File: src/rtl/mux_scan_ctrl_if.sv
// mux_scan_ctrl_if: control, mux select and snapshot signals between a scan requester and the scan controller.
interface mux_scan_ctrl_if;
    logic       start;
    logic       cont;
    logic       abort;
    logic [3:0] ch_mask;
    logic       mux_q;
    logic       sel_a;
    logic       sel_b;
    logic [3:0] sample;
    logic       valid;
    logic       busy;
    modport master (
        output start, cont, abort, ch_mask, mux_q,
        input  sel_a, sel_b, sample, valid, busy
    );
    modport slave (
        input  start, cont, abort, ch_mask, mux_q,
        output sel_a, sel_b, sample, valid, busy
    );
endinterface

File: src/rtl/mux_scan_ctrl.sv
// mux_scan_ctrl: walks a 4:1 mux through enabled channels in ascending order and captures a 4-bit snapshot.
module mux_scan_ctrl #(
    parameter int SETTLE_CYCLES = 2
) (
    input logic clk,
    input logic rst_n,
    mux_scan_ctrl_if.slave bus
);
    typedef enum logic [1:0] {IDLE, SETTLE, DONE} state_t;
    localparam logic [3:0] RELOAD = 4'(SETTLE_CYCLES);
    state_t state, state_n;
    logic [1:0] ch, ch_n, nxt_ch, first_ch;
    logic [3:0] cnt, cnt_n, mask, mask_n, shadow, shadow_n, sample, sample_n, merged;
    logic valid, valid_n, nxt_ok, go;
    always_ff @(posedge clk or negedge rst_n) begin
        if (!rst_n) begin
            state  <= IDLE;
            ch     <= '0;
            cnt    <= '0;
            mask   <= '0;
            shadow <= '0;
            sample <= '0;
            valid  <= 1'b0;
        end else begin
            state  <= state_n;
            ch     <= ch_n;
            cnt    <= cnt_n;
            mask   <= mask_n;
            shadow <= shadow_n;
            sample <= sample_n;
            valid  <= valid_n;
        end
    end
    always_comb begin
        state_n  = state;
        ch_n     = ch;
        cnt_n    = cnt;
        mask_n   = mask;
        shadow_n = shadow;
        sample_n = sample;
        valid_n  = 1'b0;
        go       = 1'b0;
        nxt_ok   = 1'b0;
        nxt_ch   = ch;
        first_ch = '0;
        // descending loops so the last hit is the lowest qualifying bit
        for (int i = 3; i >= 0; i--) begin
            if (mask[i] && i > int'(ch)) begin
                nxt_ok = 1'b1;
                nxt_ch = 2'(i);
            end
            if (bus.ch_mask[i]) first_ch = 2'(i);
        end
        merged     = shadow;
        merged[ch] = bus.mux_q;
        case (state)
            IDLE: go = bus.start && !bus.abort && |bus.ch_mask;
            SETTLE: begin
                if (bus.abort) state_n = IDLE;
                else if (cnt == 4'd1) begin
                    shadow_n = merged;
                    if (nxt_ok) begin
                        ch_n  = nxt_ch;
                        cnt_n = RELOAD;
                    end else begin
                        sample_n = merged;
                        valid_n  = 1'b1;
                        state_n  = DONE;
                    end
                end else cnt_n = cnt - 4'd1;
            end
            DONE: begin
                state_n = IDLE;
                go      = !bus.abort && bus.cont && |bus.ch_mask;
            end
            default: state_n = IDLE;
        endcase
        if (go) begin
            mask_n   = bus.ch_mask;
            shadow_n = '0;
            ch_n     = first_ch;
            cnt_n    = RELOAD;
            state_n  = SETTLE;
        end
    end
    assign bus.sel_a  = ch[0];
    assign bus.sel_b  = ch[1];
    assign bus.sample = sample;
    assign bus.valid  = valid;
    assign bus.busy   = state != IDLE;
endmodule

File: src/flat_wrapper.sv
// flat-port wrapper written by rule: the top's interface ports become plain ports
module mux_scan_ctrl_flat 
#(
    parameter int SETTLE_CYCLES = 2
)
  (clk, rst_n, bus_start, bus_cont, bus_abort, bus_ch_mask, bus_mux_q, bus_sel_a, bus_sel_b, bus_sample, bus_valid, bus_busy);
  mux_scan_ctrl_if bus_i ();
  input logic clk;
  input logic rst_n;
  input wire logic [$bits(bus_i.start)-1:0] bus_start;
  input wire logic [$bits(bus_i.cont)-1:0] bus_cont;
  input wire logic [$bits(bus_i.abort)-1:0] bus_abort;
  input wire logic [$bits(bus_i.ch_mask)-1:0] bus_ch_mask;
  input wire logic [$bits(bus_i.mux_q)-1:0] bus_mux_q;
  output wire logic [$bits(bus_i.sel_a)-1:0] bus_sel_a;
  output wire logic [$bits(bus_i.sel_b)-1:0] bus_sel_b;
  output wire logic [$bits(bus_i.sample)-1:0] bus_sample;
  output wire logic [$bits(bus_i.valid)-1:0] bus_valid;
  output wire logic [$bits(bus_i.busy)-1:0] bus_busy;
  assign bus_i.start = bus_start;
  assign bus_i.cont = bus_cont;
  assign bus_i.abort = bus_abort;
  assign bus_i.ch_mask = bus_ch_mask;
  assign bus_i.mux_q = bus_mux_q;
  assign bus_sel_a = bus_i.sel_a;
  assign bus_sel_b = bus_i.sel_b;
  assign bus_sample = bus_i.sample;
  assign bus_valid = bus_i.valid;
  assign bus_busy = bus_i.busy;
  mux_scan_ctrl #(.SETTLE_CYCLES(SETTLE_CYCLES)) u_core (.clk(clk), .rst_n(rst_n), .bus(bus_i));
endmodule
File: config.mk
export PLATFORM = asap7
export DESIGN_NAME = mux_scan_ctrl_flat
export DESIGN_NICKNAME = d
export VERILOG_FILES = /design/src/rtl/mux_scan_ctrl_if.sv /design/src/rtl/mux_scan_ctrl.sv /design/src/flat_wrapper.sv
export SDC_FILE = /design/constraint.sdc
export NUM_CORES = 1
export LEC_CHECK = 0
export ABC_CLOCK_PERIOD_IN_PS = 340
export BUFFER_PORTS_ARGS = -buffer_cell BUFx3_ASAP7_75t_R
export CAP_MARGIN = 0
export CORE_UTILIZATION = 26
export CORNER = TC
export CTS_BUF_LIST = BUFx4_ASAP7_75t_R BUFx8_ASAP7_75t_R
export DETAILED_ROUTE_END_ITERATION = 7
export PLACE_DENSITY = 0.48
export SKIP_CTS_REPAIR_TIMING = 1
export SYNTH_ARGS = -nofsm -noshare
export SYNTH_HDL_FRONTEND = slang
export SYNTH_SLANG_ARGS = --single-unit
File: constraint.sdc
# times in ps, capacitances in fF
create_clock -name clk -period 340 [get_ports clk]
set_input_delay 85 -clock clk [delete_from_list [all_inputs] [get_ports clk]]
set_output_delay 85 -clock clk [all_outputs]
set_load 2 [all_outputs]
File: asap7_excerpts/config.mk
# Excerpt of asap7/config.mk
# The design's config.mk overrides what is set with ?=.
export DONT_USE_CELLS          = *x1p*_ASAP7* *xp*_ASAP7*
export DONT_USE_CELLS          += SDF* ICG*
export MIN_ROUTING_LAYER       ?= M2
export MIN_CLK_ROUTING_LAYER   ?= M4
export MAX_ROUTING_LAYER       ?= M7
File: asap7_excerpts/tech.lef
# Excerpt of asap7/lef/asap7_tech_1x_201209.lef
LAYER M2
  TYPE ROUTING ;
  DIRECTION HORIZONTAL ;
  WIDTH 0.018 ;
  PITCH 0.045 0.036 ;
END M2
LAYER M3
  TYPE ROUTING ;
  DIRECTION VERTICAL ;
  PITCH 0.036 ;
  WIDTH 0.018 ;
END M3
LAYER M4
  TYPE ROUTING ;
  DIRECTION HORIZONTAL ;
  PITCH 0.048 ;
  WIDTH 0.024 ;
END M4
LAYER M5
  TYPE ROUTING ;
  DIRECTION VERTICAL ;
  PITCH 0.048 ;
  WIDTH 0.024 ;
END M5
LAYER M6
  TYPE ROUTING ;
  DIRECTION HORIZONTAL ;
  PITCH 0.064 ;
  WIDTH 0.032 ;
END M6
LAYER M7
  TYPE ROUTING ;
  DIRECTION VERTICAL ;
  PITCH 0.064 ;
  WIDTH 0.032 ;
  TYPE ROUTING ;
  DIRECTION VERTICAL ;
END M7
# Excerpt of asap7/lef/asap7sc7p5t_28_R_1x_220121a.lef
SITE asap7sc7p5t
  CLASS CORE ;
  SIZE 0.054 BY 0.270 ;
END asap7sc7p5t
File: asap7_excerpts/setRC.tcl
# Excerpt of asap7/setRC.tcl
# Resistance in kohm and capacitance in fF, per um of wire. Final timing uses extracted values instead.
set_layer_rc -layer M2 -resistance 4.62311E-02 -capacitance 1.84542E-01
set_layer_rc -layer M3 -resistance 3.63251E-02 -capacitance 1.53955E-01
set_layer_rc -layer M4 -resistance 2.03083E-02 -capacitance 1.89434E-01
set_layer_rc -layer M5 -resistance 1.93005E-02 -capacitance 1.71593E-01
set_layer_rc -layer M6 -resistance 1.18619E-02 -capacitance 1.76146E-01
set_layer_rc -layer M7 -resistance 1.25311E-02 -capacitance 1.47030E-01
set_wire_rc -signal -resistance 3.23151E-02 -capacitance 1.73323E-01
set_wire_rc -clock -resistance 5.13971E-02 -capacitance 1.44549E-01
File: asap7_excerpts/cells.lib
/* Parts of the Liberty data used for synthesis and timing (excerpt, values as in the source).
   Cells: for some kinds of gate, the type with the most instances after synthesis of run 1. It also
   covers part of the worst setup path after synthesis of run 1. Delay tables are given for some
   arcs of that path, cut to the rows and columns near its slews and loads. Where several tables fit
   an arc's edges, the slowest sets its delay; tables that set no delay on this path are left out.
   All files have the units and conditions of the first. Other cells, attributes and tables are
   omitted. */
/* asap7/lib/NLDM/asap7sc7p5t_AO_RVT_TT_nldm_211120.lib.gz */
library (asap7sc7p5t_AO_RVT_TT_nldm_211120) {
  delay_model : table_lookup;
  capacitive_load_unit (1,ff);
  leakage_power_unit : "1pW";
  time_unit : "1ps";
  voltage_unit : "1V";
  nom_temperature : 25;
  nom_voltage : 0.7;
  operating_conditions (PVT_0P7V_25C) {
    process : 1;
    temperature : 25;
    voltage : 0.7;
  }
  lu_table_template (delay_template_7x7_x1) {
    variable_1 : input_net_transition;
    variable_2 : total_output_net_capacitance;
  }
  cell (AO21x1_ASAP7_75t_R) {
    area : 0.08748;
    leakage_power () {
      value : 121.333;
    }
    pin (Y) {
      direction : output;
      function : "(A1 * A2) + (B)";
      max_capacitance : 46.08;
      timing () {
        related_pin : "B";
        timing_sense : positive_unate;
        timing_type : combinational;
        when : "(!A1 * A2)";
        cell_fall (delay_template_7x7_x1) {
          index_1 ("5, 10, 20, 40");
          index_2 ("0.72, 1.44");
          values ( \
            "20.81, 23.8612", \
            "22.0584, 25.1099", \
            "24.6174, 27.6486", \
            "28.9417, 32.0751" \
          );
        }
      }
    }
    pin (A1) {
      direction : input;
      capacitance : 0.556025;
    }
    pin (A2) {
      direction : input;
      capacitance : 0.57002;
    }
    pin (B) {
      direction : input;
      capacitance : 0.570737;
    }
  }
}
/* asap7/lib/NLDM/asap7sc7p5t_INVBUF_RVT_TT_nldm_220122.lib.gz */
library (asap7sc7p5t_INVBUF_RVT_TT_nldm_211120) {
  lu_table_template (delay_template_7x7_x1) {
    variable_1 : input_net_transition;
    variable_2 : total_output_net_capacitance;
  }
  cell (BUFx6f_ASAP7_75t_R) {
    area : 0.1458;
    pin (Y) {
      direction : output;
      function : "A";
      max_capacitance : 184.32;
      timing () {
        related_pin : "A";
        timing_sense : positive_unate;
        timing_type : combinational;
        cell_fall (delay_template_7x7_x1) {
          index_1 ("10, 20");
          index_2 ("2.88, 5.76, 11.52, 23.04");
          values ( \
            "17.6858, 19.9362, 23.7036, 30.4251", \
            "21.2604, 23.4789, 27.2467, 33.9522" \
          );
        }
      }
    }
    pin (A) {
      direction : input;
      capacitance : 1.20287;
    }
  }
  cell (INVx1_ASAP7_75t_R) {
    area : 0.04374;
    leakage_power () {
      value : 51.1588;
    }
    pin (Y) {
      direction : output;
      function : "!A";
      max_capacitance : 46.08;
    }
    pin (A) {
      direction : input;
      capacitance : 0.619928;
    }
  }
}
/* asap7/lib/NLDM/asap7sc7p5t_OA_RVT_TT_nldm_211120.lib.gz */
library (asap7sc7p5t_OA_RVT_TT_nldm_211120) {
  lu_table_template (delay_template_7x7_x1) {
    variable_1 : input_net_transition;
    variable_2 : total_output_net_capacitance;
  }
  cell (OAI22x1_ASAP7_75t_R) {
    area : 0.1458;
    pin (Y) {
      direction : output;
      function : "(!A1 * !A2) + (!B1 * !B2)";
      max_capacitance : 46.08;
      timing () {
        related_pin : "B1";
        timing_sense : negative_unate;
        timing_type : combinational;
        when : "(A1 * A2 * !B2)";
        cell_rise (delay_template_7x7_x1) {
          index_1 ("10, 20, 40");
          index_2 ("0.72, 1.44, 2.88");
          values ( \
            "13.4976, 16.3431, 21.9972", \
            "16.0716, 18.9829, 24.6691", \
            "20.0724, 23.5159, 29.8229" \
          );
        }
      }
    }
    pin (A1) {
      direction : input;
      capacitance : 1.07027;
    }
    pin (A2) {
      direction : input;
      capacitance : 1.2082;
    }
    pin (B1) {
      direction : input;
      capacitance : 0.978748;
    }
    pin (B2) {
      direction : input;
      capacitance : 1.12179;
    }
  }
}
/* asap7/lib/NLDM/asap7sc7p5t_SEQ_RVT_TT_nldm_220123.lib */
library (asap7sc7p5t_SEQ_RVT_TT_nldm_220123) {
  cell (DFFASRHQNx1_ASAP7_75t_R) {
    area : 0.37908;
    leakage_power () {
      value : 288.555;
    }
    pin (QN) {
      direction : output;
      function : "IQN";
      max_capacitance : 46.08;
    }
    pin (CLK) {
      direction : input;
      capacitance : 0.462899;
    }
    pin (D) {
      direction : input;
      capacitance : 0.561679;
    }
    pin (RESETN) {
      direction : input;
      capacitance : 0.73979;
    }
    pin (SETN) {
      direction : input;
      capacitance : 1.07945;
    }
    ff (IQN,IQNN) {
      clear : "!SETN";
      clocked_on : "CLK";
      next_state : "!D";
      preset : "!RESETN";
    }
  }
}
/* asap7/lib/NLDM/asap7sc7p5t_SIMPLE_RVT_TT_nldm_211120.lib.gz */
library (asap7sc7p5t_SIMPLE_RVT_TT_nldm_211120) {
  lu_table_template (delay_template_7x7_x1) {
    variable_1 : input_net_transition;
    variable_2 : total_output_net_capacitance;
  }
  cell (AND2x4_ASAP7_75t_R) {
    area : 0.1458;
    pin (Y) {
      direction : output;
      function : "(A * B)";
      max_capacitance : 184.32;
      timing () {
        related_pin : "B";
        timing_sense : positive_unate;
        timing_type : combinational;
        cell_fall (delay_template_7x7_x1) {
          index_1 ("10, 20");
          index_2 ("2.88, 5.76, 11.52");
          values ( \
            "19.9531, 23.0185, 28.2811", \
            "23.5853, 26.6441, 31.7598" \
          );
        }
      }
    }
    pin (A) {
      direction : input;
      capacitance : 1.02282;
    }
    pin (B) {
      direction : input;
      capacitance : 0.986417;
    }
  }
  cell (AND3x2_ASAP7_75t_R) {
    area : 0.10206;
    pin (Y) {
      direction : output;
      function : "(A * B * C)";
      max_capacitance : 92.16;
      timing () {
        related_pin : "B";
        timing_sense : positive_unate;
        timing_type : combinational;
        cell_fall (delay_template_7x7_x1) {
          index_1 ("5, 10");
          index_2 ("1.44, 2.88, 5.76");
          values ( \
            "16.9553, 19.8918, 25.0003", \
            "18.847, 21.6752, 26.7911" \
          );
        }
      }
    }
    pin (A) {
      direction : input;
      capacitance : 0.590458;
    }
    pin (B) {
      direction : input;
      capacitance : 0.550805;
    }
    pin (C) {
      direction : input;
      capacitance : 0.584114;
    }
  }
  cell (OR4x1_ASAP7_75t_R) {
    area : 0.10206;
    pin (Y) {
      direction : output;
      function : "(A) + (B) + (C) + (D)";
      max_capacitance : 46.08;
      timing () {
        related_pin : "D";
        timing_sense : positive_unate;
        timing_type : combinational;
        cell_fall (delay_template_7x7_x1) {
          index_1 ("5, 10");
          index_2 ("0.72, 1.44, 2.88");
          values ( \
            "36.674, 40.7448, 47.3437", \
            "37.6846, 41.7428, 48.3407" \
          );
        }
      }
    }
    pin (A) {
      direction : input;
      capacitance : 0.596175;
    }
    pin (B) {
      direction : input;
      capacitance : 0.551855;
    }
    pin (C) {
      direction : input;
      capacitance : 0.547777;
    }
    pin (D) {
      direction : input;
      capacitance : 0.567232;
    }
  }
}
# The excerpt's cells in the synthesized netlist of run 1
[synth_cell_usage]
columns = ["cell", "count", "area_um2"]
rows = [
  ["INVx1", 24, 1.050],
  ["DFFASRHQNx1", 20, 7.582],
  ["AO21x1", 17, 1.487],
  ["BUFx6f", 3, 0.437],
  ["OAI22x1", 3, 0.437],
  ["AND2x4", 2, 0.292],
  ["AND3x2", 2, 0.204],
  ["OR4x1", 2, 0.204],
  ["other types (20)", 60, 6.138],
  ["all cells", 133, 17.831],
]

# Slew, load and delay along the worst setup path after synthesis of run 1
# No wires, ideal clock.
[synth_launch]
path_type = "input to register"
input_arrival_ps = 85.0
[synth_arcs]
columns = ["cell", "pins", "edge_in_out", "in_slew_ps", "fanout", "load_cap_fF", "arc_delay_ps", "t_out_ps"]
rows = [
  ["OR4x1", "D->Y", "fall->fall", 0.0, 2, 1.54, 40.2, 125.2],
  ["AND2x4", "B->Y", "fall->fall", 19.9, 3, 2.32, 22.9, 148.1],
  ["AND3x2", "B->Y", "fall->fall", 8.9, 3, 2.13, 19.8, 167.9],
  ["BUFx6f", "A->Y", "fall->fall", 12.2, 10, 7.15, 21.6, 189.6],
  ["AO21x1", "B->Y", "fall->fall", 12.8, 1, 0.98, 23.9, 213.4],
  ["OAI22x1", "B1->Y", "fall->rise", 11.8, 1, 0.56, 13.3, 226.8],
]
[synth_capture]
arrival_ps = 226.8
required_time_ps = 312.2
setup_slack_ps = 85.4

==> flow_summary.ini, run 1 <==
[detailed_routing]
dr.pass1.iters = 2
post_drt_wl_per_cell_um = 1.42
vias = 1268
wl_m4_um = 26
wl_m2_um = 135
m3_length_um = 161
ant_nets = 0
finalWirelength_um = 325
drt_iter0_drc = 17
remaining_drc_errors = 0
vias_per_cell = 5.54

[hold_path]
hp-class = in2async

[synth]
synth_warnings = 1
ys.flop_type = DFFASRHQNx1
netlist_instances = 133
synth-async-reset-ratio = 1.00
ys_seq_area_frac = 0.425
yosysTopAreaCell = DFFASRHQNx1
synth_cell_type_count = 28
ys_ff_latch = 20
synth.area.top_cells = DFFASRHQNx1 43%, AO21x1 8.3%, AOI21x1 5.9%
netlist.area_leader.share = 0.425
synth_area_per_cell_um2 = 0.134
syn_area_um2 = 17.8

[sta]
fin_tns_setup_ps = 0
slew_headroom = 0.725
skew_ps = 2.91
worst_pin_slew_ps = 87.8
max_freq_ghz = 3.30
maxSlewViolCount = 0
hold_viol_final = 0
rsz0062_at_grt = false
period_needed_ps = 303
finalCritPeriodShare = 0.891
final-setup-viol-count = 0

[floorplanning]
start_util = 0.268
die_w_um = 10.3
rows = 30
core_area_um2 = 66.5
dieHeight_um = 10.3
die_area_um2 = 106
io_pins = 18

[clock_tree]
clk_path_buf_depth = 2
cts.sinks = 20
cts_buffers = 3
clock_latency_ps = 53
cts.clk_slew.worst_paths_ps = 24
cts_tree = done
cts_root_buffer = BUFx4
htreeDepth = 1

[setup_path]
critPathArrivalTime_ps = 218
end_kind = primary output
crit_fanout = 9
regToRegSetupSlack_ps = 86
worstSetupPathType = reg2out
setup.worst_path.start_class = flip-flop
cp.required_ps = 255

[power_and_ir_drop]
p_sw_frac = 0.411
cellPowerDensity_nw_per_um2 = 12500
seqPwrFrac = 0.393
vdd_drop_max_mv = 2.44
p_int_mw = 0.161
p_total_mw = 0.272
p_sw_mw = 0.112
clkPwrFrac = 0.147
leakage_nw = 15.3
p_comb_frac = 0.460

[finish]
finalNetCount = 180
postLayoutCoreUtil = 0.327
layout-drive-gt1-share = 0.278
syn_to_final_growth_pct = 22.1
antenna_cells = 0
design_area_um2 = 21.8
fill_cells = 331

[grt]
grtUsageTotal = 0.0388
grt_pass1_wl_um = 547
grt_pass1_vias = 1183
grt-ovfl-total = 0
grt_start_max_net_pins = 21

[job]
cap_viol_max_count = 0

[placement]
routabilityCongestion = 0.501
port_buffers = 17
hpwl_um = 254
dpl-instance-area_um2 = 21.4

[status]
outcome = finished clean
[Yosys cell counts, types with 3 or more instances]
master,count
BUFx6f,3
NAND2x1,8
DFFASRHQNx1,20
OA21x2,3
AND3x1,6
OAI22x1,3
AOI21x1,9
AO21x1,17
AO21x2,3
AND2x2,8
NOR2x1,4
AND4x1,4
INVx1,24
[state kept, by name (all words and copies together), names as in the netlist]
signal	flops
u_core.bus.sample	4
u_core.ch	2
u_core.mask	3
u_core.state	2
u_core.shadow	4
u_core.cnt	4
u_core.bus.valid	1
[area by class of cell]
class | count | area [um2] | area share
timing repair buffer | 18 | 1.57 | 0.0723
tie | 20 | 0.875 | 0.0402
tap | 60 | 1.75 | 0.0804
sequential | 20 | 7.58 | 0.348
clock inverter | 1 | 0.0729 | 0.00335
inverter | 24 | 1.05 | 0.0482
multi-input combinational | 83 | 8.56 | 0.393
clock buffer | 3 | 0.306 | 0.0141
[cell families (layout without fill, tap and decap cells)]
kind of cell    Yosys count  count (layout)  share of synthesized area
simple gates             42              42                      0.234
compound gates           40              40                      0.237
buf+inv                  29              46                     0.0924
flops                    20              20                      0.425
other cells               1              20                    0.00245
xor+xnor                  1               1                    0.00899
[stage by stage]
stage                     hold slack (ps)  worst slack, ps  cells
after floorplan                      55.3             85.4    152
after global placement               57.5             55.3    225
after detailed placement             57.7             54.6    225
after CTS                            30.7             37.6    229
after global routing                 30.8             30.7    229
final                                29.8             37.2    229
[power by group through the flow]
stage / Clock [mW] / Combinational (mW) / Sequential, mW
6_report: 0.0401 / 0.125 / 0.107
3_3_place_gp: 0 / 0.126 / 0.109
4_1_cts: 0.0415 / 0.126 / 0.107
2_1_floorplan: 0 / 0.109 / 0.102
3_5_place_dp: 0 / 0.126 / 0.109
5_1_grt: 0.0433 / 0.132 / 0.109
[placed cells by master (no fill, tap or decap), drive strengths merged, types with 2 or more instances in the layout]
master / count
AND2: 10
AND3: 8
AND4: 6
AO21: 20
AOI21: 9
BUF: 21
DFFASRHQN: 20
INV: 25
NAND2: 8
NAND3: 2
NOR2: 5
OA21: 3
OA211: 2
OAI22: 3
OR4: 2
TIEHI: 20
[layer usage]
layer  vias to the layer above  share of wire  GRT usage
M7                           -              0          0
M6                           0              0          0
M5                           0         0.0062    0.00312
M4                           3          0.080     0.0198
M3                          57           0.50     0.0758
M2                         711           0.42     0.0896
M1                         497              -          -
[critical path: stages (launching register included)]
cell and delay [ps]:
DFFASRHQNx1 95, INVx1 41, BUFx3 28
[final timing paths]
check	start	end	cells after the start
max reg2reg	u_core.ch[0]	u_core.cnt[1]	5
min in group clk	u_core.bus.sample[1]	u_core.bus.sample[1]	1
min reg2reg	u_core.bus.sample[1]	u_core.bus.sample[1]	1
max in group asynchronous	rst_n	u_core.mask[1]	1
min	rst_n	u_core.bus.valid	1
max	u_core.ch[0]	bus_sel_a	2
Note: power is estimated with default switching activity, not from simulation.
==> inputs of run 2 (changes only) <==
--- a/config.mk
+++ b/config.mk
@@ -8,6 +8,7 @@
 export ABC_CLOCK_PERIOD_IN_PS = 340
 export BUFFER_PORTS_ARGS = -buffer_cell BUFx3_ASAP7_75t_R
 export CAP_MARGIN = 0
+export CORE_MARGIN = 1.2
 export CORE_UTILIZATION = 26
 export CORNER = TC
 export CTS_BUF_LIST = BUFx4_ASAP7_75t_R BUFx8_ASAP7_75t_R
==> run 2 against run 1 <==
Compared with the run above: global-route usage fell by 0.060 points; final area unchanged; clock-buffer cell count did not move; power grew 0.21%; combinational power is essentially flat; first-iteration DRC count increased by 59%; largest cell class unchanged; flip-flop and latch count unchanged; clock skew rose by 0.19 ps; critical path depth is the same; clock power barely moved; wire length rose by 2.5%; sequential power is essentially flat.
==> flow_summary.ini, run 2 (synthesis gave the netlist of run 1 again) <==
[finish]
finalNetCount = 180
multi_input_area_um2 = 8.56
antenna_cells = 0
syn_to_final_growth_pct = 22.1
layout-drive-gt1-share = 0.278
top_regs = u_core.bus.sample (4), u_core.cnt (4), u_core.shadow (4)
fill_cells = 327
postLayoutCoreUtil = 0.327
seqCellArea_um2 = 7.58
mostFrequentLayoutCell = INVx1
fin_cells = 229
layout_common_cells = 24 x INVx1, 20 x DFFASRHQNx1, 20 x TIEHIx1
design_area_um2 = 21.8

[floorplanning]
rows = 30
die_w_um = 10.7
io_pins = 18
start_util = 0.268
die_area_um2 = 114
core_area_um2 = 66.5
dieHeight_um = 10.7

[power_and_ir_drop]
clkPwrFrac = 0.148
vdd_drop_max_mv = 2.21
seqPwrFrac = 0.393
p_comb_frac = 0.459
p_int_mw = 0.161
p_sw_mw = 0.112
cellPowerDensity_nw_per_um2 = 12500
p_total_mw = 0.273
leakage_nw = 15.3
p_sw_frac = 0.412

[detailed_routing]
post_drt_wl_per_cell_um = 1.45
vias = 1265
finalWirelength_um = 333
ant_nets = 0
drt_iter0_drc = 27
dr.pass1.iters = 2
vias_per_cell = 5.52
remaining_drc_errors = 0

[grt]
grt_pass1_wl_um = 567
grt_pass1_vias = 1225
grt_start_max_net_pins = 21
grtUsageTotal = 0.0382
grt-ovfl-total = 0

[sta]
finalCritPeriodShare = 0.897
fin_ws_ps = 34.9
final-setup-viol-count = 0
maxSlewViolCount = 0
holdWs_ps = 29.7
slew_headroom = 0.715
worst_pin_slew_ps = 91.3
rsz0062_at_grt = false
skew_ps = 3.10
period_needed_ps = 305
max_freq_ghz = 3.28
hold_viol_final = 0
fin_tns_setup_ps = 0

[setup_path]
end_kind = primary output
worstSetupPathType = reg2out
setup.worst_path.start_class = flip-flop
path_buf_inv = 2
cp_top_family = flip-flops
crit_fanout = 9
crit_slowest_cell = DFFASRHQNx1
regToRegSetupSlack_ps = 86
cp_cell_sequence = INVx1, BUFx3
critPathArrivalTime_ps = 220
worst_path_largest_cell_delay_ps = 96
cp.required_ps = 255

[placement]
port_buffers = 17
routabilityCongestion = 0.514
dp_slack_ps = 53.5
hpwl_um = 255
placed_cells = 225
dpl-instance-area_um2 = 21.4

[clock_tree]
clk_path_buf_depth = 2
cts_root_buffer = BUFx4
clock_latency_ps = 53
cts.sinks = 20
htreeDepth = 1
cts_tree = done
cts_buffers = 3
cts.clk_slew.worst_paths_ps = 25

[hold_path]
hp-class = in2async

[status]
outcome = finished clean

[job]
cap_viol_max_count = 0
[run 2: cell counts in the layout (fill, tap and decap cells not counted)]
Identical to the previous run, type by type.
[run 2: per-layer routing]
layer	routed length [um]	track usage	up-vias	part of all wire
M4	35	0.0201	3	0.11
M6	0	0	0	0
M3	152	0.0731	48	0.46
M7	0	0	-	0
M1	-	-	497	-
M5	2	0.00409	0	0.0060
M2	142	0.0886	717	0.43
[run 2: cell type report]
| cell class | count | share of cell area |
|---|---|---|
| multi-input cells | 83 | 0.393 |
| flip-flops and latches | 20 | 0.348 |
| well taps | 60 | 0.0804 |
| repair buffers | 18 | 0.0723 |
| inverters | 24 | 0.0482 |
| tie cells | 20 | 0.0402 |
| clock buffers | 3 | 0.0141 |
| clock inverters | 1 | 0.00335 |
[run 2: path summary, 6_finish.rpt]
path / start / endpoint / cells after the start
setup / recovery: u_core.ch[0] / bus_sel_a / 2
hold / removal: rst_n / u_core.bus.valid / 1
setup reg to reg: u_core.ch[0] / u_core.cnt[1] / 5
hold reg to reg: u_core.bus.sample[2] / u_core.bus.sample[2] / 1
max in group asynchronous: rst_n / u_core.ch[0] / 1
min in group clk: u_core.bus.sample[2] / u_core.bus.sample[2] / 1
[run 2: power by group through the flow]
stage	Combinational, mW	Sequential [mW]	Clock [mW]
floorplan	0.109	0.102	0
global placement	0.126	0.109	0
detailed placement	0.126	0.109	0
CTS	0.126	0.107	0.0416
global route	0.133	0.109	0.0434
finish	0.125	0.107	0.0403
